Note: the PDK is modified. The flow below ran on ASAP7 with modified .lib files, in which the cells' delays, pin capacitances and power were randomly rescaled. The results are therefore not those of the original ASAP7. The other PDK files (.lef, .gds, wire RC) are unchanged.

File: src/rtl/instr_encoder.sv
// instr_encoder: streaming RV32I encoder. Stage 1 registers a symbolic instruction, stage 2
// packs it into a machine word held in the output register, tagged with a byte address.
// Optional feature macro: ENCODER_RANGE_CHECK_EN (immediate range rules, err_range).
module instr_encoder #(
    parameter int unsigned ADDR_W = 12
) (
    input  logic              clk,
    input  logic              reset,
    input  logic              in_valid,
    output logic              in_ready,
    input  logic [5:0]        in_op,
    input  logic [4:0]        in_rd,
    input  logic [4:0]        in_rs1,
    input  logic [4:0]        in_rs2,
    input  logic [31:0]       in_imm,
    input  logic              addr_load,
    input  logic [ADDR_W-1:0] addr_in,
    output logic              out_valid,
    input  logic              out_ready,
    output logic [31:0]       out_instr,
    output logic [ADDR_W-1:0] out_addr,
    output logic              busy,
    output logic              err_illegal,
    output logic              err_range
);

    localparam logic [2:0] FMT_R  = 3'd0;
    localparam logic [2:0] FMT_I  = 3'd1;
    localparam logic [2:0] FMT_SH = 3'd2;
    localparam logic [2:0] FMT_S  = 3'd3;
    localparam logic [2:0] FMT_B  = 3'd4;
    localparam logic [2:0] FMT_J  = 3'd5;
    localparam logic [2:0] FMT_U  = 3'd6;

    localparam logic [6:0] OPC_OP     = 7'h33;
    localparam logic [6:0] OPC_IMM    = 7'h13;
    localparam logic [6:0] OPC_LOAD   = 7'h03;
    localparam logic [6:0] OPC_STORE  = 7'h23;
    localparam logic [6:0] OPC_BRANCH = 7'h63;
    localparam logic [6:0] OPC_JAL    = 7'h6F;
    localparam logic [6:0] OPC_JALR   = 7'h67;
    localparam logic [6:0] OPC_LUI    = 7'h37;
    localparam logic [6:0] OPC_AUIPC  = 7'h17;

    logic              s1_full;
    logic [5:0]        s1_op;
    logic [4:0]        s1_rd, s1_rs1, s1_rs2;
    logic [31:0]       s1_imm;
    logic [ADDR_W-1:0] addr_cnt;

    logic [2:0]  fmt;
    logic [6:0]  opc, f7;
    logic [2:0]  f3;
    logic        illegal, range_bad;
    logic [31:0] word;
    logic        s1_drop, s1_moves, in_fire, out_fire;

    // Stage 2 decode: operation index to format, opcode and function fields.
    always_comb begin
        fmt     = FMT_R;
        opc     = OPC_OP;
        f3      = 3'd0;
        f7      = 7'h00;
        illegal = 1'b0;
        case (s1_op)
            6'd0:  begin fmt = FMT_R;  opc = OPC_OP;     f3 = 3'd0; end
            6'd1:  begin fmt = FMT_R;  opc = OPC_OP;     f3 = 3'd0; f7 = 7'h20; end
            6'd2:  begin fmt = FMT_R;  opc = OPC_OP;     f3 = 3'd4; end
            6'd3:  begin fmt = FMT_R;  opc = OPC_OP;     f3 = 3'd6; end
            6'd4:  begin fmt = FMT_R;  opc = OPC_OP;     f3 = 3'd7; end
            6'd5:  begin fmt = FMT_R;  opc = OPC_OP;     f3 = 3'd1; end
            6'd6:  begin fmt = FMT_R;  opc = OPC_OP;     f3 = 3'd5; end
            6'd7:  begin fmt = FMT_R;  opc = OPC_OP;     f3 = 3'd5; f7 = 7'h20; end
            6'd8:  begin fmt = FMT_R;  opc = OPC_OP;     f3 = 3'd2; end
            6'd9:  begin fmt = FMT_R;  opc = OPC_OP;     f3 = 3'd3; end
            6'd10: begin fmt = FMT_I;  opc = OPC_IMM;    f3 = 3'd0; end
            6'd11: begin fmt = FMT_I;  opc = OPC_IMM;    f3 = 3'd4; end
            6'd12: begin fmt = FMT_I;  opc = OPC_IMM;    f3 = 3'd6; end
            6'd13: begin fmt = FMT_I;  opc = OPC_IMM;    f3 = 3'd7; end
            6'd14: begin fmt = FMT_SH; opc = OPC_IMM;    f3 = 3'd1; end
            6'd15: begin fmt = FMT_SH; opc = OPC_IMM;    f3 = 3'd5; end
            6'd16: begin fmt = FMT_SH; opc = OPC_IMM;    f3 = 3'd5; f7 = 7'h20; end
            6'd17: begin fmt = FMT_I;  opc = OPC_IMM;    f3 = 3'd2; end
            6'd18: begin fmt = FMT_I;  opc = OPC_IMM;    f3 = 3'd3; end
            6'd19: begin fmt = FMT_I;  opc = OPC_LOAD;   f3 = 3'd0; end
            6'd20: begin fmt = FMT_I;  opc = OPC_LOAD;   f3 = 3'd1; end
            6'd21: begin fmt = FMT_I;  opc = OPC_LOAD;   f3 = 3'd2; end
            6'd22: begin fmt = FMT_I;  opc = OPC_LOAD;   f3 = 3'd4; end
            6'd23: begin fmt = FMT_I;  opc = OPC_LOAD;   f3 = 3'd5; end
            6'd24: begin fmt = FMT_S;  opc = OPC_STORE;  f3 = 3'd0; end
            6'd25: begin fmt = FMT_S;  opc = OPC_STORE;  f3 = 3'd1; end
            6'd26: begin fmt = FMT_S;  opc = OPC_STORE;  f3 = 3'd2; end
            6'd27: begin fmt = FMT_B;  opc = OPC_BRANCH; f3 = 3'd0; end
            6'd28: begin fmt = FMT_B;  opc = OPC_BRANCH; f3 = 3'd1; end
            6'd29: begin fmt = FMT_B;  opc = OPC_BRANCH; f3 = 3'd4; end
            6'd30: begin fmt = FMT_B;  opc = OPC_BRANCH; f3 = 3'd5; end
            6'd31: begin fmt = FMT_B;  opc = OPC_BRANCH; f3 = 3'd6; end
            6'd32: begin fmt = FMT_B;  opc = OPC_BRANCH; f3 = 3'd7; end
            6'd33: begin fmt = FMT_J;  opc = OPC_JAL; end
            6'd34: begin fmt = FMT_I;  opc = OPC_JALR;   f3 = 3'd0; end
            6'd35: begin fmt = FMT_U;  opc = OPC_LUI; end
            6'd36: begin fmt = FMT_U;  opc = OPC_AUIPC; end
            default: illegal = 1'b1;
        endcase
    end

    // Stage 2 packing: scatter register fields and immediate bits into the format layout.
    always_comb begin
        case (fmt)
            FMT_R:   word = {f7, s1_rs2, s1_rs1, f3, s1_rd, opc};
            FMT_I:   word = {s1_imm[11:0], s1_rs1, f3, s1_rd, opc};
            FMT_SH:  word = {f7, s1_imm[4:0], s1_rs1, f3, s1_rd, opc};
            FMT_S:   word = {s1_imm[11:5], s1_rs2, s1_rs1, f3, s1_imm[4:0], opc};
            FMT_B:   word = {s1_imm[12], s1_imm[10:5], s1_rs2, s1_rs1, f3, s1_imm[4:1],
                             s1_imm[11], opc};
            FMT_J:   word = {s1_imm[20], s1_imm[10:1], s1_imm[11], s1_imm[19:12], s1_rd, opc};
            default: word = {s1_imm[31:12], s1_rd, opc};
        endcase
    end

    // Stage 2 range check: a signed field fits when all bits above it equal its sign bit.
    always_comb begin
        range_bad = 1'b0;
`ifdef ENCODER_RANGE_CHECK_EN
        case (fmt)
            FMT_I, FMT_S: range_bad = !(&s1_imm[31:11] || ~|s1_imm[31:11]);
            FMT_SH:       range_bad = |s1_imm[31:5];
            FMT_B:        range_bad = s1_imm[0] || !(&s1_imm[31:12] || ~|s1_imm[31:12]);
            FMT_J:        range_bad = s1_imm[0] || !(&s1_imm[31:20] || ~|s1_imm[31:20]);
            FMT_U:        range_bad = |s1_imm[11:0];
            default:      range_bad = 1'b0;
        endcase
`endif
    end

    // Handshake: a dropped instruction always leaves stage 1, even behind a stalled output.
    always_comb begin
        s1_drop  = s1_full && (illegal || range_bad);
        s1_moves = s1_full && (!out_valid || out_ready || s1_drop);
        in_ready = !s1_full || s1_moves;
        in_fire  = in_valid && in_ready;
        out_fire = out_valid && out_ready;
        busy     = s1_full || out_valid;
        out_addr = addr_cnt;
    end

    // Stage 1 register.
    always_ff @(posedge clk or posedge reset) begin
        if (reset) begin
            s1_full <= 1'b0;
            s1_op   <= '0;
            s1_rd   <= '0;
            s1_rs1  <= '0;
            s1_rs2  <= '0;
            s1_imm  <= '0;
        end else if (in_fire) begin
            s1_full <= 1'b1;
            s1_op   <= in_op;
            s1_rd   <= in_rd;
            s1_rs1  <= in_rs1;
            s1_rs2  <= in_rs2;
            s1_imm  <= in_imm;
        end else if (s1_moves) begin
            s1_full <= 1'b0;
        end
    end

    // Output register: only encodable instructions are written.
    always_ff @(posedge clk or posedge reset) begin
        if (reset) begin
            out_valid <= 1'b0;
            out_instr <= '0;
        end else if (s1_moves && !s1_drop) begin
            out_valid <= 1'b1;
            out_instr <= word;
        end else if (out_fire) begin
            out_valid <= 1'b0;
        end
    end

    // Address counter: advance on emitted words, reload only while fully idle.
    always_ff @(posedge clk or posedge reset) begin
        if (reset) begin
            addr_cnt <= '0;
        end else if (out_fire) begin
            addr_cnt <= addr_cnt + ADDR_W'(4);
        end else if (addr_load && !busy && !in_fire) begin
            addr_cnt <= addr_in & ~ADDR_W'(3);
        end
    end

    // Sticky illegal-op flag.
    always_ff @(posedge clk or posedge reset) begin
        if (reset) begin
            err_illegal <= 1'b0;
        end else if (s1_full && illegal) begin
            err_illegal <= 1'b1;
        end
    end

`ifdef ENCODER_RANGE_CHECK_EN
    // Sticky range-violation flag.
    always_ff @(posedge clk or posedge reset) begin
        if (reset) begin
            err_range <= 1'b0;
        end else if (s1_full && !illegal && range_bad) begin
            err_range <= 1'b1;
        end
    end
`else
    assign err_range = 1'b0;
`endif

endmodule

File: config.mk
export PLATFORM = asap7
export DESIGN_NAME = instr_encoder
export DESIGN_NICKNAME = d
export VERILOG_FILES = /design/src/rtl/instr_encoder.sv
export SDC_FILE = /design/constraint.sdc
export NUM_CORES = 1
export LEC_CHECK = 0
export BUFFER_PORTS_ARGS = -buffer_cell BUFx2_ASAP7_75t_R
export CORE_ASPECT_RATIO = 1.2
export CORE_MARGIN = 2.5
export CORE_UTILIZATION = 50
export CORNER = WC
export DETAILED_ROUTE_END_ITERATION = 10
export GPL_TIMING_DRIVEN = 0
export PLACE_DENSITY_LB_ADDON = 0.2
export SLEW_MARGIN = 40
export SYNTH_ARGS = -nofsm -noshare
export SYNTH_HDL_FRONTEND = slang
export SYNTH_SLANG_ARGS = --single-unit
export WC_NLDM_LIB_FILES = /design/modified/asap7sc7p5t_AO_RVT_SS_nldm_211120.lib /design/modified/asap7sc7p5t_INVBUF_RVT_SS_nldm_220122.lib /design/modified/asap7sc7p5t_OA_RVT_SS_nldm_211120.lib /design/modified/asap7sc7p5t_SIMPLE_RVT_SS_nldm_211120.lib /design/modified/asap7sc7p5t_SEQ_RVT_SS_nldm_220123.lib
File: constraint.sdc
# times in ps, capacitances in fF
create_clock -name clk -period 550 [get_ports clk]
set_input_delay 110 -clock clk [delete_from_list [all_inputs] [get_ports clk]]
set_output_delay 110 -clock clk [all_outputs]
set_load 2 [all_outputs]
File: asap7_excerpts/config.mk
# From asap7/config.mk (excerpt)
# A value set with ?= is a default, which the design's own settings replace.
export DONT_USE_CELLS          = *x1p*_ASAP7* *xp*_ASAP7*
export DONT_USE_CELLS          += SDF* ICG*
export MIN_ROUTING_LAYER       ?= M2
export MIN_CLK_ROUTING_LAYER   ?= M4
export MAX_ROUTING_LAYER       ?= M7
File: asap7_excerpts/tech.lef
# From asap7/lef/asap7_tech_1x_201209.lef (excerpt)
LAYER M2
  TYPE ROUTING ;
  DIRECTION HORIZONTAL ;
  WIDTH 0.018 ;
  PITCH 0.045 0.036 ;
END M2
LAYER M3
  TYPE ROUTING ;
  DIRECTION VERTICAL ;
  PITCH 0.036 ;
  WIDTH 0.018 ;
END M3
LAYER M4
  TYPE ROUTING ;
  DIRECTION HORIZONTAL ;
  PITCH 0.048 ;
  WIDTH 0.024 ;
END M4
LAYER M5
  TYPE ROUTING ;
  DIRECTION VERTICAL ;
  PITCH 0.048 ;
  WIDTH 0.024 ;
END M5
LAYER M6
  TYPE ROUTING ;
  DIRECTION HORIZONTAL ;
  PITCH 0.064 ;
  WIDTH 0.032 ;
END M6
LAYER M7
  TYPE ROUTING ;
  DIRECTION VERTICAL ;
  PITCH 0.064 ;
  WIDTH 0.032 ;
  TYPE ROUTING ;
  DIRECTION VERTICAL ;
END M7
# From asap7/lef/asap7sc7p5t_28_R_1x_220121a.lef (excerpt)
SITE asap7sc7p5t
  CLASS CORE ;
  SIZE 0.054 BY 0.270 ;
END asap7sc7p5t
File: asap7_excerpts/setRC.tcl
# From asap7/setRC.tcl (excerpt)
# Resistance in kohm and capacitance in fF, per um of wire. Final timing uses extracted values instead.
set_layer_rc -layer M2 -resistance 4.62311E-02 -capacitance 1.84542E-01
set_layer_rc -layer M3 -resistance 3.63251E-02 -capacitance 1.53955E-01
set_layer_rc -layer M4 -resistance 2.03083E-02 -capacitance 1.89434E-01
set_layer_rc -layer M5 -resistance 1.93005E-02 -capacitance 1.71593E-01
set_layer_rc -layer M6 -resistance 1.18619E-02 -capacitance 1.76146E-01
set_layer_rc -layer M7 -resistance 1.25311E-02 -capacitance 1.47030E-01
set_wire_rc -signal -resistance 3.23151E-02 -capacitance 1.73323E-01
set_wire_rc -clock -resistance 5.13971E-02 -capacitance 1.44549E-01
File: asap7_excerpts/modified/cells.lib
/* modified .lib: these are not the original PDK's values */
/* Excerpt of the modified library that the flow read. It holds, for a selection of cell families,
   the type with the most total area after synthesis of run 1. Some cells of the worst setup path
   after synthesis of run 1 are included. Some of that path's arcs have their delay table, with only
   the index points near the path's slews and loads. The other tables are samples, cut to their
   first index points. Units and nominal conditions, the same in each file, are given once.
   Everything else is left out. */
/* /design/modified/asap7sc7p5t_AO_RVT_SS_nldm_211120.lib (modified) */
library (asap7sc7p5t_AO_RVT_SS_nldm_211120) {
  delay_model : table_lookup;
  capacitive_load_unit (1,ff);
  leakage_power_unit : "1pW";
  time_unit : "1ps";
  voltage_unit : "1V";
  input_threshold_pct_fall : 50;
  input_threshold_pct_rise : 50;
  nom_voltage : 0.63;
  output_threshold_pct_fall : 50;
  output_threshold_pct_rise : 50;
  slew_lower_threshold_pct_fall : 10;
  slew_lower_threshold_pct_rise : 10;
  slew_upper_threshold_pct_fall : 90;
  slew_upper_threshold_pct_rise : 90;
  lu_table_template (delay_template_7x7_x1) {
    variable_1 : input_net_transition;
    variable_2 : total_output_net_capacitance;
  }
  power_lut_template (power_template_7x7_x1) {
    variable_1 : input_transition_time;
    variable_2 : total_output_net_capacitance;
  }
  cell (AOI22x1_ASAP7_75t_R) {
    area : 0.1458;
    leakage_power () {
      value : 1341.53;
    }
    pin (Y) {
      direction : output;
      function : "(!A1 * !B1) + (!A1 * !B2) + (!A2 * !B1) + (!A2 * !B2)";
      timing () {
        related_pin : "A1";
        timing_sense : negative_unate;
        timing_type : combinational;
        cell_rise (delay_template_7x7_x1) {
          index_1 ("5, 10");
          index_2 ("0.72, 1.44, 2.88");
          values ( \
            "13.3011, 16.8766, 23.9559", \
            "14.4802, 17.9845, 25.1275" \
          );
        }
      }
      internal_power () {
        related_pin : "B2";
        when : "(!A1 * !A2 * B1)";
        rise_power (power_template_7x7_x1) {
          index_1 ("5, 10, 20");
          index_2 ("0.72, 1.44, 2.88");
          values ( \
            "0.211327, 0.212711, 0.213853", \
            "0.208401, 0.210241, 0.212445", \
            "0.204766, 0.206798, 0.209519" \
          );
        }
      }
    }
    pin (A1) {
      direction : input;
      capacitance : 1.12593;
    }
    pin (A2) {
      direction : input;
      capacitance : 1.27918;
    }
    pin (B1) {
      direction : input;
      capacitance : 1.02729;
    }
    pin (B2) {
      direction : input;
      capacitance : 1.18372;
    }
  }
}
/* /design/modified/asap7sc7p5t_INVBUF_RVT_SS_nldm_220122.lib (modified) */
library (asap7sc7p5t_INVBUF_RVT_SS_nldm_211120) {
  lu_table_template (delay_template_7x7_x1) {
    variable_1 : input_net_transition;
    variable_2 : total_output_net_capacitance;
  }
  cell (BUFx2_ASAP7_75t_R) {
    area : 0.0729;
    leakage_power () {
      value : 1414.43;
    }
    pin (Y) {
      direction : output;
      function : "A";
    }
    pin (A) {
      direction : input;
      capacitance : 0.481175;
    }
  }
  cell (BUFx3_ASAP7_75t_R) {
    area : 0.08748;
    pin (Y) {
      direction : output;
      function : "A";
      timing () {
        related_pin : "A";
        timing_sense : positive_unate;
        timing_type : combinational;
        cell_rise (delay_template_7x7_x1) {
          index_1 ("20, 40, 80, 160");
          index_2 ("11.52, 23.04");
          values ( \
            "25.1103, 37.5159", \
            "28.465, 40.8873", \
            "33.5301, 45.9081", \
            "40.5506, 52.9955" \
          );
        }
      }
    }
    pin (A) {
      direction : input;
      capacitance : 0.558322;
    }
  }
  cell (INVx1_ASAP7_75t_R) {
    area : 0.04374;
    leakage_power () {
      value : 530.369;
    }
    pin (Y) {
      direction : output;
      function : "!A";
      timing () {
        related_pin : "A";
        timing_sense : negative_unate;
        timing_type : combinational;
        cell_rise (delay_template_7x7_x1) {
          index_1 ("5, 10");
          index_2 ("0.72, 1.44, 2.88");
          values ( \
            "6.95522, 10.2363, 16.7151", \
            "8.19385, 11.4976, 17.9838" \
          );
        }
      }
    }
    pin (A) {
      direction : input;
      capacitance : 0.474588;
    }
  }
}
/* /design/modified/asap7sc7p5t_OA_RVT_SS_nldm_211120.lib (modified) */
library (asap7sc7p5t_OA_RVT_SS_nldm_211120) {
  lu_table_template (delay_template_7x7_x1) {
    variable_1 : input_net_transition;
    variable_2 : total_output_net_capacitance;
  }
  cell (OA21x2_ASAP7_75t_R) {
    area : 0.10206;
    leakage_power () {
      value : 1996.54;
    }
    pin (Y) {
      direction : output;
      function : "(A1 * B) + (A2 * B)";
    }
    pin (A1) {
      direction : input;
      capacitance : 0.600216;
    }
    pin (A2) {
      direction : input;
      capacitance : 0.635221;
    }
    pin (B) {
      direction : input;
      capacitance : 0.621981;
    }
  }
  cell (OA31x2_ASAP7_75t_R) {
    area : 0.2187;
    pin (Y) {
      direction : output;
      function : "(A1 * B1) + (A2 * B1) + (A3 * B1)";
      timing () {
        related_pin : "A3";
        timing_sense : positive_unate;
        timing_type : combinational;
        cell_fall (delay_template_7x7_x1) {
          index_1 ("20, 40, 80");
          index_2 ("5.76, 11.52");
          values ( \
            "36.9316, 47.3015", \
            "40.5851, 50.9687", \
            "46.4212, 56.9805" \
          );
        }
      }
    }
    pin (A1) {
      direction : input;
      capacitance : 0.960746;
    }
    pin (A2) {
      direction : input;
      capacitance : 0.965729;
    }
    pin (A3) {
      direction : input;
      capacitance : 1.17479;
    }
    pin (B1) {
      direction : input;
      capacitance : 0.545405;
    }
  }
}
/* /design/modified/asap7sc7p5t_SIMPLE_RVT_SS_nldm_211120.lib (modified) */
library (asap7sc7p5t_SIMPLE_RVT_SS_nldm_211120) {
  lu_table_template (delay_template_7x7_x1) {
    variable_1 : input_net_transition;
    variable_2 : total_output_net_capacitance;
  }
  power_lut_template (power_template_7x7_x1) {
    variable_1 : input_transition_time;
    variable_2 : total_output_net_capacitance;
  }
  cell (AND3x1_ASAP7_75t_R) {
    area : 0.08748;
    leakage_power () {
      value : 874.524;
    }
    pin (Y) {
      direction : output;
      function : "(A * B * C)";
      timing () {
        related_pin : "A";
        timing_sense : positive_unate;
        timing_type : combinational;
        cell_rise (delay_template_7x7_x1) {
          index_1 ("5, 10, 20");
          index_2 ("0.72, 1.44, 2.88");
          values ( \
            "26.5377, 31.3652, 39.7404", \
            "27.5394, 32.3385, 40.7376", \
            "29.8355, 34.6488, 43.042" \
          );
        }
      }
    }
    pin (A) {
      direction : input;
      capacitance : 0.510261;
    }
    pin (B) {
      direction : input;
      capacitance : 0.475354;
    }
    pin (C) {
      direction : input;
      capacitance : 0.474619;
    }
  }
  cell (NAND2x1_ASAP7_75t_R) {
    area : 0.08748;
    leakage_power () {
      value : 846.517;
    }
    pin (Y) {
      direction : output;
      function : "(!A) + (!B)";
    }
    pin (A) {
      direction : input;
      capacitance : 0.989642;
    }
    pin (B) {
      direction : input;
      capacitance : 0.989155;
    }
  }
  cell (NAND2x2_ASAP7_75t_R) {
    area : 0.1458;
    pin (Y) {
      direction : output;
      function : "(!A) + (!B)";
      timing () {
        related_pin : "B";
        timing_sense : negative_unate;
        timing_type : combinational;
        cell_rise (delay_template_7x7_x1) {
          index_1 ("20, 40, 80");
          index_2 ("2.88, 5.76, 11.52");
          values ( \
            "14.8474, 21.1832, 33.519", \
            "19.5212, 26.06, 38.3261", \
            "26.0711, 34.8786, 48.2295" \
          );
        }
      }
    }
    pin (A) {
      direction : input;
      capacitance : 1.91661;
    }
    pin (B) {
      direction : input;
      capacitance : 2.04472;
    }
  }
  cell (NOR2x1_ASAP7_75t_R) {
    area : 0.08748;
    leakage_power () {
      value : 1271.38;
    }
    pin (Y) {
      direction : output;
      function : "(!A * !B)";
      internal_power () {
        related_pin : "B";
        rise_power (power_template_7x7_x1) {
          index_1 ("5, 10, 20");
          index_2 ("0.72, 1.44");
          values ( \
            "0.191597, 0.194386", \
            "0.18646, 0.189805", \
            "0.182316, 0.185037" \
          );
        }
      }
    }
    pin (A) {
      direction : input;
      capacitance : 0.817978;
    }
    pin (B) {
      direction : input;
      capacitance : 0.831419;
    }
  }
  cell (NOR2x2_ASAP7_75t_R) {
    area : 0.1458;
    pin (Y) {
      direction : output;
      function : "(!A * !B)";
      timing () {
        related_pin : "A";
        timing_sense : negative_unate;
        timing_type : combinational;
        cell_fall (delay_template_7x7_x1) {
          index_1 ("40, 80");
          index_2 ("1.44, 2.88, 5.76");
          values ( \
            "20.6657, 24.831, 31.5616", \
            "28.4621, 34.0479, 43.1754" \
          );
        }
      }
    }
    pin (A) {
      direction : input;
      capacitance : 1.57481;
    }
    pin (B) {
      direction : input;
      capacitance : 1.67668;
    }
  }
  cell (OR2x2_ASAP7_75t_R) {
    area : 0.08748;
    pin (Y) {
      direction : output;
      function : "(A) + (B)";
      timing () {
        related_pin : "B";
        timing_sense : positive_unate;
        timing_type : combinational;
        cell_fall (delay_template_7x7_x1) {
          index_1 ("10, 20, 40");
          index_2 ("1.44, 2.88");
          values ( \
            "26.2593, 30.0714", \
            "28.3203, 32.1413", \
            "32.8764, 36.6672" \
          );
        }
      }
    }
    pin (A) {
      direction : input;
      capacitance : 0.567641;
    }
    pin (B) {
      direction : input;
      capacitance : 0.584185;
    }
  }
  cell (OR3x1_ASAP7_75t_R) {
    area : 0.08748;
    leakage_power () {
      value : 829.201;
    }
    pin (Y) {
      direction : output;
      function : "(A) + (B) + (C)";
    }
    pin (A) {
      direction : input;
      capacitance : 0.659015;
    }
    pin (B) {
      direction : input;
      capacitance : 0.613084;
    }
    pin (C) {
      direction : input;
      capacitance : 0.613709;
    }
  }
  cell (TIEHIx1_ASAP7_75t_R) {
    area : 0.04374;
    leakage_power () {
      value : 0.902816;
    }
    pin (H) {
      direction : output;
      function : "1";
    }
  }
  cell (XNOR2x2_ASAP7_75t_R) {
    area : 0.16038;
    leakage_power () {
      value : 1902.38;
    }
    pin (Y) {
      direction : output;
      function : "(A * B) + (!A * !B)";
      timing () {
        related_pin : "A";
        timing_sense : positive_unate;
        timing_type : combinational;
        when : "B";
        cell_rise (delay_template_7x7_x1) {
          index_1 ("5, 10, 20");
          index_2 ("1.44, 2.88");
          values ( \
            "19.6578, 23.2857", \
            "20.4736, 24.1027", \
            "22.0815, 25.704" \
          );
        }
      }
    }
    pin (A) {
      direction : input;
      capacitance : 0.938279;
    }
    pin (B) {
      direction : input;
      capacitance : 0.893143;
    }
  }
}
/* /design/modified/asap7sc7p5t_SEQ_RVT_SS_nldm_220123.lib (modified) */
library (asap7sc7p5t_SEQ_RVT_SS_nldm_220123) {
  lu_table_template (delay_template_7x7) {
    variable_1 : input_net_transition;
    variable_2 : total_output_net_capacitance;
  }
  power_lut_template (passive_power_template_7x1) {
    variable_1 : input_transition_time;
  }
  cell (DFFASRHQNx1_ASAP7_75t_R) {
    area : 0.37908;
    leakage_power () {
      value : 2843.12;
    }
    pin (QN) {
      direction : output;
      function : "IQN";
      timing () {
        related_pin : "CLK";
        timing_sense : non_unate;
        timing_type : rising_edge;
        cell_rise (delay_template_7x7) {
          index_1 ("5, 10, 20");
          index_2 ("2.88, 5.76, 11.52");
          values ( \
            "71.7981, 88.3109, 117.018", \
            "73.1691, 89.6813, 118.39", \
            "75.9277, 92.4401, 121.146" \
          );
        }
      }
    }
    pin (CLK) {
      direction : input;
      capacitance : 0.420963;
      internal_power () {
        when : "(!D * !RESETN * !SETN * !QN)";
        rise_power (passive_power_template_7x1) {
          index_1 ("5, 10, 20");
          values ( \
            "0.159201, 0.158022, 0.156155" \
          );
        }
      }
    }
    pin (D) {
      direction : input;
      capacitance : 0.511977;
    }
    pin (RESETN) {
      direction : input;
      capacitance : 0.682904;
    }
    pin (SETN) {
      direction : input;
      capacitance : 0.995618;
    }
    ff (IQN,IQNN) {
      clear : "!SETN";
      clocked_on : "CLK";
      next_state : "!D";
      preset : "!RESETN";
    }
  }
}
The following results are with the modified .lib, not the original.
# After elaboration in Yosys (flattened, before gate mapping)
# Index checks and enable logic that the tools add are counted.
[totals]
regBits = 100
input_bits = 70
output_inout_bits = 49
elab_cells = 101
[op_classes]
n_addsub = 1
n_eq_ne = 41
n_mux = 12
n_reduce_logical = 37
[op_table]
columns = ["operator", "n"]
rows = [
  ["$pmux 32 s6", 1],
  ["$eq 6x5->1 const B", 16],
  ["$pmux 7 s8", 1],
  ["$eq 6x4->1 const B", 8],
  ["$reduce_or 37->1", 1],
  ["$eq 6x6->1 const B", 5],
  ["$eq 6x3->1 const B", 4],
  ["$mux 12", 2],
  ["$pmux 3 s7", 1],
  ["$pmux 3 s6", 1],
  ["$reduce_or 3->1", 5],
  ["$add 12x3->12 const B", 1],
  ["$eq 6x2->1 const B", 2],
  ["$reduce_or 12->1", 1],
  ["$reduce_or 6->1", 2],
  ["$reduce_or 5->1", 2],
  ["$reduce_or 9->1", 1],
  ["$reduce_or 4->1", 2],
  ["$logic_and 1x1->1", 7],
  ["$eq 3x2->1 const B", 2],
  ["$eq 3x3->1 const B", 2],
  ["$eq 6x1->1 const B", 1],
  ["$logic_not 6->1", 1],
  ["$mux 6", 1],
  ["7 further kinds", 21],
]

# Longest topological paths before layout
# Gate-level depths: netlist of run 1.
[logic_depth]
depth_word = 12
mapped_depth = 11
mapped_depth_nobuf = 7

# Least setup slack after synthesis of run 1
# OpenSTA, ideal clock, no wires.
[synth_path]
path_type = "reg-to-output"
startpoint = "register s1_op[3]"
endpoint = "output in_ready"
t_arrival_ps = 347.7
path_slack_ps = 92.3
stages_incl_launch_ff = 8
path_buffers = 1
path_cell_list = "DFFASRHQNx1 NOR2x2 OA211x2 OR2x2 OR5x1 OA31x2 NAND2x2 BUFx3"
[synth_between]
elab_chain_cells = 7
[synth_lines]
columns = ["element", "line_no", "source"]
rows = [
  ["start: declaration", "46", "logic [5:0] s1_op;"],
  ["start signal: assignment", "158", "s1_op <= in_op;"],
  ["$eq 6x6->1, or another cell as far along", "65", "case (s1_op)"],
  ["$reduce_or 37->1 (no source line) *", "-", ""],
  ["$mux 1 *", "65", ""],
  ["$logic_and 1x1->1 *", "138", "s1_drop = s1_full && (illegal || range_bad);"],
  ["$logic_or 1x1->1 *", "139", "s1_moves = s1_full && (!out_valid || out_ready || s1_drop);"],
  ["$logic_and 1x1->1 *", "139", ""],
  ["$logic_or 1x1->1 *", "140", "in_ready = !s1_full || s1_moves;"],
  ["end: declaration", "10", "output logic in_ready,"],
]
# Every way passes the cells marked *; elsewhere a longest branch is shown, timed or not.

# Worst setup path after layout of run 1
[layout_path]
startpoint = "register s1_op[4]"
endpoint = "output in_ready"
# Same word-level chain as after synthesis.

# Use of the excerpt's cells after synthesis of run 1
[synth_cell_usage]
columns = ["lib_cell", "n", "area_um2"]
rows = [
  ["DFFASRHQNx1", 97, 36.771],
  ["AOI22x1", 53, 7.727],
  ["NOR2x1", 59, 5.161],
  ["BUFx2", 41, 2.989],
  ["INVx1", 61, 2.668],
  ["AND3x1", 26, 2.274],
  ["NAND2x1", 24, 2.100],
  ["OA21x2", 20, 2.041],
  ["OR3x1", 10, 0.875],
  ["OR2x2", 9, 0.787],
  ["BUFx3", 6, 0.525],
  ["XNOR2x2", 2, 0.321],
  ["NOR2x2", 2, 0.292],
  ["OA31x2", 1, 0.219],
  ["NAND2x2", 1, 0.146],
  ["TIEHIx1", 1, 0.044],
  ["other types (25)", 177, 19.785],
  ["all cells", 590, 84.724],
]

# Cell delays on the worst setup path before layout of run 1
# OpenSTA, ideal clock, no wires.
[synth_path_start]
path_type = "reg-to-output"
launch_clk_at_ps = 0.0
[synth_arcs]
columns = ["lib_cell", "pins", "edge_in_out", "input_slew_ps", "load_fF", "arc_delay_ps"]
rows = [
  ["DFFASRHQNx1", "CLK to QN", "rise to rise", 0.0, 4.76, 81.2],
  ["NOR2x2", "A to Y", "rise to fall", 64.7, 4.91, 36.3],
  ["OA211x2", "B to Y", "fall to fall", 38.0, 2.23, 45.8],
  ["OR2x2", "B to Y", "fall to fall", 19.4, 1.18, 27.5],
  ["OR5x1", "E to Y", "fall to fall", 11.9, 1.78, 59.8],
  ["OA31x2", "A3 to Y", "fall to fall", 27.6, 6.48, 39.6],
  ["NAND2x2", "B to Y", "fall to rise", 30.3, 7.48, 27.4],
  ["BUFx3", "A to Y", "rise to rise", 44.5, 12.55, 30.1],
]
[synth_capture]
t_arrival_ps = 347.7
required_time_ps = 440.0
path_slack_ps = 92.3

The following results are with the modified .lib, not the original.
==> results.env, run 1 <==
ANTENNA_CELLS_INSERTED=0
CP_SLOWEST_CELL='DFFASRHQNx1_ASAP7_75t_R'
YS_TOP_CELLS_BY_AREA='DFFASRHQNx1_ASAP7_75t_R 43%, AOI22x1_ASAP7_75t_R 9.1%, NOR2x1_ASAP7_75t_R 6.1%'
CTS_BUFFERS=9
WORSTSETUPENDPOINTTYPE='primary output'
CPLARGESTDELAYFAMILY='simple AND/OR/NAND/NOR gates'
TIMING_HOLD_VIOLATIONS_FINAL=0
EFFECTIVE_UTILIZATION_AT_FLOORPLAN_PCT=51.0
GRT.OVERFLOW.TOTAL=0
GLOBAL_ROUTE_USAGE_OVER_ALL_LAYERS_PCT=7.78
DPL_CELL_AREA_UM2=101
FINALWORSTPATHREQUIREDPERIOD_PS=529
SYN-MEAN-INSTANCE-AREA_UM2=0.144
PATH_BUF_INV=2
CTS_REPAIR_RESIZED_INSTS=0
WIRELENGTH_M2_UM=730
FIN_SETUP_TNS_PS=0
ROUTE.M4.WL_UM=261
PATH_CLASS='reg2out'
DRT_FIRST_PASS_ITERS=4
DR_TOTAL_VIAS=6513
FMAXACHIEVABLE_MHz=1890
FIN_SKEW_PS=3.80
CHIPWIDTH_UM=16.9
NETLIST_INSTANCES=590
WORST_IR_DROP_VDD_mV=1.46
TIMING.CRITICAL_PATH.REQUIRED_PS=440
WORSTPATHCELLLIST='AND2x2 -> AND3x2 -> OR2x2 -> OR5x1 -> OA31x2 -> NAND2x2 -> BUFx3 -> BUFx2'
YOSYSTOPAREACELLSHARE_PCT=43.4
FINAL_UTIL_PCT=62.7
P_PER_AREA_nW_PER_UM2=5170
FINAL_NET_COUNT=890
ARR_TIME_CRIT_PATH_PS=419
TIMING.HOLD.WS_PS=55.6
GRT_PASS1_WL_UM=3220
SYNTHDISTINCTLIBCELLS=41
HTREE_LEVELS=3
ROUTE.M3.WL_UM=1040
CRITPATHMAXSTAGEDELAY_PS=84
CRIT_FANOUT=10
SEQ_AREA_FRAC_SYNTH_PCT=43.4
CTS.REPORTEDPATHS.CLKPINSLEW_PS=20
FP.COREAREA_UM2=166
SYNTH_TO_LAYOUT_AREA_GROWTH_PCT=22.8
TRITONCTS='done'
DIE-AREA_UM2=325
CAP_VIOLATIONS=0
SYNTH.FF_LATCH_COUNT=97
RSZ_0062_RAISED_AFTER_GLOBAL_ROUTING='false'
POST-ROUTE-CELL-AREA_UM2=104
POST_DETAILED_ROUTING_WIRE_LENGTH_UM=2130
VIASPERCELL=7.02
YOSYSMOSTFREQUENTCELL='DFFASRHQNx1_ASAP7_75t_R'
YOSYS_WARNINGS=1
POSTSYNTH.ASYNCRESETSHARE_PCT=100
CLKLATENCYLATEPIN_PS=46
WORSTMARGINPINSLEW_PS=108
DIE-HEIGHT_UM=19.3
GRT_START_MAX_NET_PINS=37
ROUTABILITY_CONGESTION_ESTIMATE=0.587
YOSYSTOPAREACELL='DFFASRHQNx1_ASAP7_75t_R'
CRIT_PATH_START_KIND='register'
POST-ROUTE-PERIOD-UTIL_PCT=96.2
PLACE_HPWL_UM=1710
POST_DRT_WL_PER_CELL_UM=2.30
LEAKAGE_nW=694
NUMBER_OF_GLOBAL_ROUTE_VIAS_BEFORE_REPAIR=5988
DRC_ERRORS=0
YS_DOMINANT_REG_CELL='DFFASRHQNx1_ASAP7_75t_R'
CLK_TREE_ROOT_CELL='BUFx4_ASAP7_75t_R'
RUN_STATUS='finished, final reports clean'
MAXSLEWHEADROOM_PCT=66.2
IOS=119
PLACEMENTROWS=52
PORT-BUFFER-COUNT=113
POSTROUTEANTENNANETS=0
PATH_CLASS_OF_THE_LOWEST_SLACK_MIN_DELAY_PATH='reg2reg'
SYNTHTOPCELLSBYCOUNT='97 x DFFASRHQNx1_ASAP7_75t_R, 61 x INVx1_ASAP7_75t_R, 59 x NOR2x1_ASAP7_75t_R, 57 x AO21x1_ASAP7_75t_R, 53 x AOI22x1_ASAP7_75t_R'
CTS_BUFFER_DEPTH=2
SINKS_ON_THE_CLOCK_NET=97
FINALSETUPVIOLATIONS=0
DETAILEDROUTE.FIRSTITERATIONVIOLATIONS=189
SYN_AREA_UM2=84.7
DRIVE_GT1_SHARE_PCT=31.7
MAXSLEWVIOLCOUNT=0
-- layout make-up --
cell class / instances / area, µm²
fill: 892 / 62.0
timing repair buffer: 121 / 9.40
buffer: 54 / 5.12
tap: 104 / 3.03
clock inverter: 4 / 0.773
inverter: 62 / 2.77
sequential: 97 / 36.8
multi-input combinational: 375 / 40.0
tie: 100 / 4.37
clock buffer: 11 / 1.79
-- power by group --
group	total [W]	switching [W]	internal [W]
clock	0.0000973	0.0000557	0.0000416
sequential	0.000191	0.0000315	0.000159
combinational	0.000250	0.000153	0.0000974
-- worst paths after layout --
| check | cells after the start | endpoint | slack [ps] | from |
|---|---|---|---|---|
| hold / removal | 1 | err_illegal | 56 | err_illegal |
| min in group asynchronous | 2 | out_instr[1] | 73 | reset |
| max in group asynchronous | 3 | s1_op[0] | 419 | reset |
| hold reg to reg | 1 | err_illegal | 56 | err_illegal |
| setup / recovery | 8 | in_ready | 21 | s1_op[4] |
| setup reg to reg | 9 | s1_imm[9] | 143 | s1_op[4] |
-- registers in the layout, summed over array words and instances (netlist names) --
name         flops
err_illegal      1
out_addr        10
out_instr       31
out_valid        1
s1_full          1
s1_imm          32
s1_op            6
s1_rd            5
s1_rs1           5
s1_rs2           5
-- cells in the final DEF, fill, tap and decap left out, types with 12 or more instances in the layout --
cell,n
AND2x2_ASAP7_75t_R,16
AND3x1_ASAP7_75t_R,26
AND4x1_ASAP7_75t_R,14
AO21x1_ASAP7_75t_R,57
AO32x1_ASAP7_75t_R,15
AOI21x1_ASAP7_75t_R,21
AOI22x1_ASAP7_75t_R,53
BUFx2_ASAP7_75t_R,154
BUFx3_ASAP7_75t_R,12
DFFASRHQNx1_ASAP7_75t_R,97
INVx1_ASAP7_75t_R,61
NAND2x1_ASAP7_75t_R,24
NOR2x1_ASAP7_75t_R,59
OA211x2_ASAP7_75t_R,13
OA21x2_ASAP7_75t_R,20
TIEHIx1_ASAP7_75t_R,97
-- routing by layer --
metal | up-vias | share of wire (%) | global-route usage [%]
M1 | 2427 | - | -
M2 | 3522 | 34 | 16.8
M3 | 481 | 49 | 15.7
M4 | 77 | 12 | 2.97
M5 | 4 | 4.5 | 2.55
M6 | 2 | 0.047 | 0
M7 | - | 0.047 | 0
-- per-stage QoR --
step	worst slack, ps	total power [W]	cells
floorplan	92.3	0.000377	688
global placement	41.0	0.000437	905
detailed placement	39.0	0.000442	907
CTS	7.62	0.000540	924
global route	8.00	0.000561	928
finish	20.7	0.000538	928
-- timing repair --
item,in CTS,in global routing
pin swaps,0,1
setup buffers,2,4
setup endpoints to repair,1,1
hold buffers,0,0
-- cell families (layout without fill, tap and decap cells) --
kind of cell / count (synthesis) / in the layout / share of synthesized area, %
flip-flops: 97 / 97 / 43.4
XOR/XNOR: 4 / 4 / 0.757
AND/OR/NAND/NOR: 169 / 169 / 18.3
other: 2 / 100 / 0.103
AO/OA/AOI/OAI: 202 / 202 / 28.2
buffers and inverters: 116 / 252 / 9.26
Note: power is estimated with default switching activity, not from simulation.
==> run 2, diff against run 1 <==
CTS_BUF_LIST = BUFx8_ASAP7_75t_R   (was unset)
PLACE_DENSITY = 0.74   (was unset)
PLACE_DENSITY_LB_ADDON = unset   (was 0.2)
The following results are with the modified .lib, not the original.
==> results.env, run 2 (synthesized netlist as in run 1, its figures left out) <==
FIN_SETUP_TNS_PS=0
WORST_IR_DROP_VDD_mV=1.59
FINAL_UTIL_PCT=62.9
DIE-HEIGHT_UM=19.3
POST_DRT_WL_PER_CELL_UM=2.38
IOS=119
NUMBER_OF_GLOBAL_ROUTE_VIAS_BEFORE_REPAIR=6131
FINAL_NET_COUNT=887
P_PER_AREA_nW_PER_UM2=5210
FMAXACHIEVABLE_MHz=1870
FINALWORSTPATHREQUIREDPERIOD_PS=535
POSTROUTEANTENNANETS=0
SINKS_ON_THE_CLOCK_NET=97
SYNTH_TO_LAYOUT_AREA_GROWTH_PCT=23.2
POST-ROUTE-PERIOD-UTIL_PCT=97.3
TRITONCTS='done'
PLACE_HPWL_UM=1740
VIASPERCELL=7.08
CTS_REPAIR_RESIZED_INSTS=0
GRT_START_MAX_NET_PINS=35
HTREE_LEVELS=3
PORT-BUFFER-COUNT=113
CHIPWIDTH_UM=16.9
WORSTSETUPENDPOINTTYPE='primary output'
LARGEST_REGISTER_FF_COUNT=32
PATH_BUF_INV=2
ANTENNA_CELLS_INSERTED=0
PATH_CLASS_OF_THE_LOWEST_SLACK_MIN_DELAY_PATH='reg2reg'
MAX_FLOP_REGISTER='s1_imm'
DIE-AREA_UM2=325
CAP_VIOLATIONS=0
POST_DETAILED_ROUTING_WIRE_LENGTH_UM=2200
CTS_BUFFERS=9
ROUTABILITY_CONGESTION_ESTIMATE=0.584
TIMING_HOLD_VIOLATIONS_FINAL=0
MAXSLEWHEADROOM_PCT=66.0
DRIVE_GT1_SHARE_PCT=31.6
GLOBAL_ROUTE_USAGE_OVER_ALL_LAYERS_PCT=8.09
POWER_W=0.000543
CRIT_PATH_START_KIND='register'
CP_SLOWEST_CELL='DFFASRHQNx1_ASAP7_75t_R'
TIMING.CRITICAL_PATH.REQUIRED_PS=440
FINALSETUPVIOLATIONS=0
FIN_SKEW_PS=3.54
LEAKAGE_nW=694
GRT_PASS1_WL_UM=3330
R2R_SETUP_SLACK_PS=138
DR_TOTAL_VIAS=6556
RSZ_0062_RAISED_AFTER_GLOBAL_ROUTING='false'
MAXSLEWVIOLCOUNT=0
CPLARGESTDELAYFAMILY='simple AND/OR/NAND/NOR gates'
LAYOUT.CELLS.MOST_COMMON='BUFx2_ASAP7_75t_R'
DRC_ERRORS=0
FP.COREAREA_UM2=166
CLKLATENCYLATEPIN_PS=39
WORSTPATHCELLLIST='AND2x2 -> AND3x2 -> OR2x2 -> OR5x1 -> OA31x2 -> NAND2x2 -> BUFx3 -> BUFx2'
TIMING.HOLD.WS_PS=57.4
CTS_BUFFER_DEPTH=2
DRT_FIRST_PASS_ITERS=4
PLACEMENTROWS=52
PATH_CLASS='reg2out'
ARR_TIME_CRIT_PATH_PS=425
DETAILEDROUTE.FIRSTITERATIONVIOLATIONS=169
GRT.OVERFLOW.TOTAL=0
WORSTMARGINPINSLEW_PS=109
CRIT_FANOUT=10
CLK_TREE_ROOT_CELL='BUFx8_ASAP7_75t_R'
MOST-COMMON-LAYOUT-CELLS='154 x BUFx2_ASAP7_75t_R, 97 x DFFASRHQNx1_ASAP7_75t_R, 97 x TIEHIx1_ASAP7_75t_R'
RUN_STATUS='finished, final reports clean'
CRITPATHMAXSTAGEDELAY_PS=82
CTS.REPORTEDPATHS.CLKPINSLEW_PS=15
EFFECTIVE_UTILIZATION_AT_FLOORPLAN_PCT=51.0
## run 2: cell count changes in the layout (fill, tap and decap cells not counted), sizes merged
cell     change
BUF          -5
CKINVDC      +1
INV          +2
## run 2: area by class of cell
cell class / count / area, µm²
Buffer: 54 / 5.12
Clock buffer: 9 / 1.57
Clock inverter: 7 / 1.34
Fill cell: 894 / 61.7
Inverter: 62 / 2.77
Multi-Input combinational cell: 375 / 40.0
Sequential cell: 97 / 36.8
Tap cell: 104 / 3.03
Tie cell: 100 / 4.37
Timing Repair Buffer: 118 / 9.37
## run 2: stage by stage
step | cells | cell area (µm²) | setup WS (ps)
global route | 926 | 104 | 1.42
detailed placement | 908 | 101 | 33.4
floorplan | 688 | 89.0 | 92.3
CTS | 926 | 104 | 14.4
finish | 926 | 104 | 15.1
global placement | 905 | 100 | 39.3
## run 2: per-layer routing
metal / wire, µm / vias up / global-route usage, % / part of all wire [%]
M4: 268 / 79 / 3.26 / 12
M6: 0 / 0 / 0 / 0
M7: 0 / - / 0 / 0
M3: 1070 / 451 / 16.5 / 48
M1: - / 2422 / - / -
M5: 116 / 0 / 2.85 / 5.3
M2: 749 / 3604 / 16.8 / 34
## run 2: what timing repair did
| action | CTS | global route |
|---|---|---|
| setup buffers | 2 | 0 |
| endpoints found under the setup margin | 1 | 0 |
| hold endpoints to repair | 0 | 0 |
| hold buffers | 0 | 0 |
## run 2: power by group
group / internal, W / leakage (nW) / switching, W
registers: 0.000160 / 176 / 0.0000323
logic: 0.0000970 / 486 / 0.000154
clock network: 0.0000390 / 31.8 / 0.0000609
total: 0.000296 / 694 / 0.000247
## run 2: worst paths after layout
kind | cells after the start | to | from
max | 8 | in_ready | s1_op[4]
min | 1 | err_illegal | err_illegal
max reg2reg | 9 | s1_imm[5] | s1_op[4]
min reg2reg | 1 | err_illegal | err_illegal
max in group asynchronous | 4 | s1_op[3] | reset
min in group asynchronous | 3 | s1_rs1[0] | reset
==> run 3, diff against run 2 <==
MAX_ROUTING_LAYER = M5   (was unset)
The following results are with the modified .lib, not the original.
==> results.env, run 3 (synthesized netlist as in run 1, its figures left out) <==
SYNTH_TO_LAYOUT_AREA_GROWTH_PCT=23.2
PATH_CLASS='reg2out'
CRIT_PATH_START_KIND='register'
CRITICAL_PATH.STARTPOINT='s1_op[4]'
SINKS_ON_THE_CLOCK_NET=97
ROUTE.M4.WL_UM=267
LARGEST_REGISTER_FF_COUNT=32
MAX_FLOP_REGISTER='s1_imm'
DR_TOTAL_VIAS=6516
VIASPERCELL=7.04
WORSTSETUPENDPOINTTYPE='primary output'
FINALSETUPVIOLATIONS=0
HOLD_START='err_illegal'
PATH_CLASS_OF_THE_LOWEST_SLACK_MIN_DELAY_PATH='reg2reg'
FP.COREAREA_UM2=166
R2R_SETUP_SLACK_PS=138
ARR_TIME_CRIT_PATH_PS=423
DRIVE_GT1_SHARE_PCT=31.6
DIE-AREA_UM2=325
NFILLCELLS=894
RUN_STATUS='finished, final reports clean'
POST_DETAILED_ROUTING_WIRE_LENGTH_UM=2200
MOST-COMMON-LAYOUT-CELLS='154 x BUFx2_ASAP7_75t_R, 97 x DFFASRHQNx1_ASAP7_75t_R, 97 x TIEHIx1_ASAP7_75t_R'
SEQCELLAREA_UM2=36.8
ROUTABILITY_CONGESTION_ESTIMATE=0.645
MULTI_INPUT_GATE_AREA_IN_THE_FINAL_LAYOUT_UM2=40.0
PLACEMENTROWS=52
CTS.HOLD.BUFFERS_ADDED=0
MAXSLEWVIOLCOUNT=0
FINAL_NET_COUNT=887
GRT_PASS1_WL_UM=3330
CTS.REPORTEDPATHS.CLKPINSLEW_PS=14
CTS_BUFFER_DEPTH=2
DRT_FIRST_PASS_ITERS=6
POST_DRT_WL_PER_CELL_UM=2.37
EFFECTIVE_UTILIZATION_AT_FLOORPLAN_PCT=51.0
ANTENNA_CELLS_INSERTED=0
FMAXACHIEVABLE_MHz=1880
WORSTMARGINPINSLEW_PS=112
GRT.OVERFLOW.TOTAL=0
MAXSLEWHEADROOM_PCT=65.0
CTS_BUFFERS=9
CHIPWIDTH_UM=16.9
CAP_VIOLATIONS=0
FIN_SETUP_TNS_PS=0
DRC_ERRORS=0
P_PER_AREA_nW_PER_UM2=5200
CTS_REPAIR_RESIZED_INSTS=0
POST-ROUTE-PERIOD-UTIL_PCT=96.9
TIMING_HOLD_VIOLATIONS_FINAL=0
CTS_POST_SETUP_BUFFERS_INSERTED=2
PLACE_HPWL_UM=1740
TIMING.CRITICAL_PATH.REQUIRED_PS=440
IOS=119
NUMBER_OF_GLOBAL_ROUTE_VIAS_BEFORE_REPAIR=6107
FIN_SKEW_PS=2.88
POSTROUTEANTENNANETS=0
CRIT-REG2REG-LAUNCH='s1_op[4]'
CLKLATENCYLATEPIN_PS=38
TIMING.RR.END='s1_rs2[3]'
HTREE_LEVELS=3
PORT-BUFFER-COUNT=113
DIE-HEIGHT_UM=19.3
LEAKAGE_nW=694
CLK_TREE_ROOT_CELL='BUFx8_ASAP7_75t_R'
GRT_START_MAX_NET_PINS=35
WORST_IR_DROP_VDD_mV=1.58
FINALWORSTPATHREQUIREDPERIOD_PS=533
MAXUSEDROUTINGLAYER='M5'
POWER_W=0.000543
CRIT_PATH_END='in_ready'
CRIT_FANOUT=10
LAYOUT.CELLS.MOST_COMMON='BUFx2_ASAP7_75t_R'
WIRELENGTH_M2_UM=735
ROUTE.M3.WL_UM=1080
DETAILEDROUTE.FIRSTITERATIONVIOLATIONS=140
WORSTREGTOREGCELLS=9
TRITONCTS='done'
GLOBAL_ROUTE_USAGE_OVER_ALL_LAYERS_PCT=10.6
RSZ_0062_RAISED_AFTER_GLOBAL_ROUTING='false'
[run 3: worst min path at each step]
stage / depth (start not counted) / endpoint / slack [ps]
2_1_floorplan: 1 / err_illegal / 54
3_3_place_gp: 1 / err_illegal / 56
3_5_place_dp: 1 / err_illegal / 58
4_1_cts: 1 / err_illegal / 58
5_1_grt: 1 / err_illegal / 60
6_report: 1 / err_illegal / 58
[run 3: layout make-up]
class	count	share of cell area, %
inverters	62	2.65
clock buffers	9	1.51
well taps	104	2.91
flip-flops and latches	97	35.2
tie cells	100	4.19
repair buffers	118	8.98
clock inverters	7	1.29
plain buffers	54	4.90
multi-input cells	375	38.3
[run 3: power by group]
part | internal [W] | switching, W
combinational | 0.0000970 | 0.000154
clock | 0.0000390 | 0.0000605
sequential | 0.000160 | 0.0000321
[run 3: worst max-delay path, cell delays in order (launching register included)]
cell,delay (ps)
DFFASRHQNx1_ASAP7_75t_R,82
AND2x2_ASAP7_75t_R,41
AND3x2_ASAP7_75t_R,35
OR2x2_ASAP7_75t_R,32
OR5x1_ASAP7_75t_R,61
OA31x2_ASAP7_75t_R,41
NAND2x2_ASAP7_75t_R,37
BUFx3_ASAP7_75t_R,32
BUFx2_ASAP7_75t_R,19
[run 3: stage by stage]
step	std cells	hold WS [ps]	setup slack [ps]	utilization [%]	instance area [µm²]
2_1_floorplan	688	54.0	92.3	-	89.0
3_3_place_gp	905	56.2	39.2	60.4	100
3_5_place_dp	908	57.5	33.3	61.0	101
4_1_cts	926	57.9	14.3	62.9	104
5_1_grt	926	60.5	1.60	62.9	104
6_report	926	57.5	17.0	62.9	104
[run 3: layer usage]
layer,up-vias,GRT usage [%]
M3,453,16.6
M2,3559,16.9
M4,82,3.03
M7,-,-
M6,0,-
M5,0,2.95
M1,2422,-
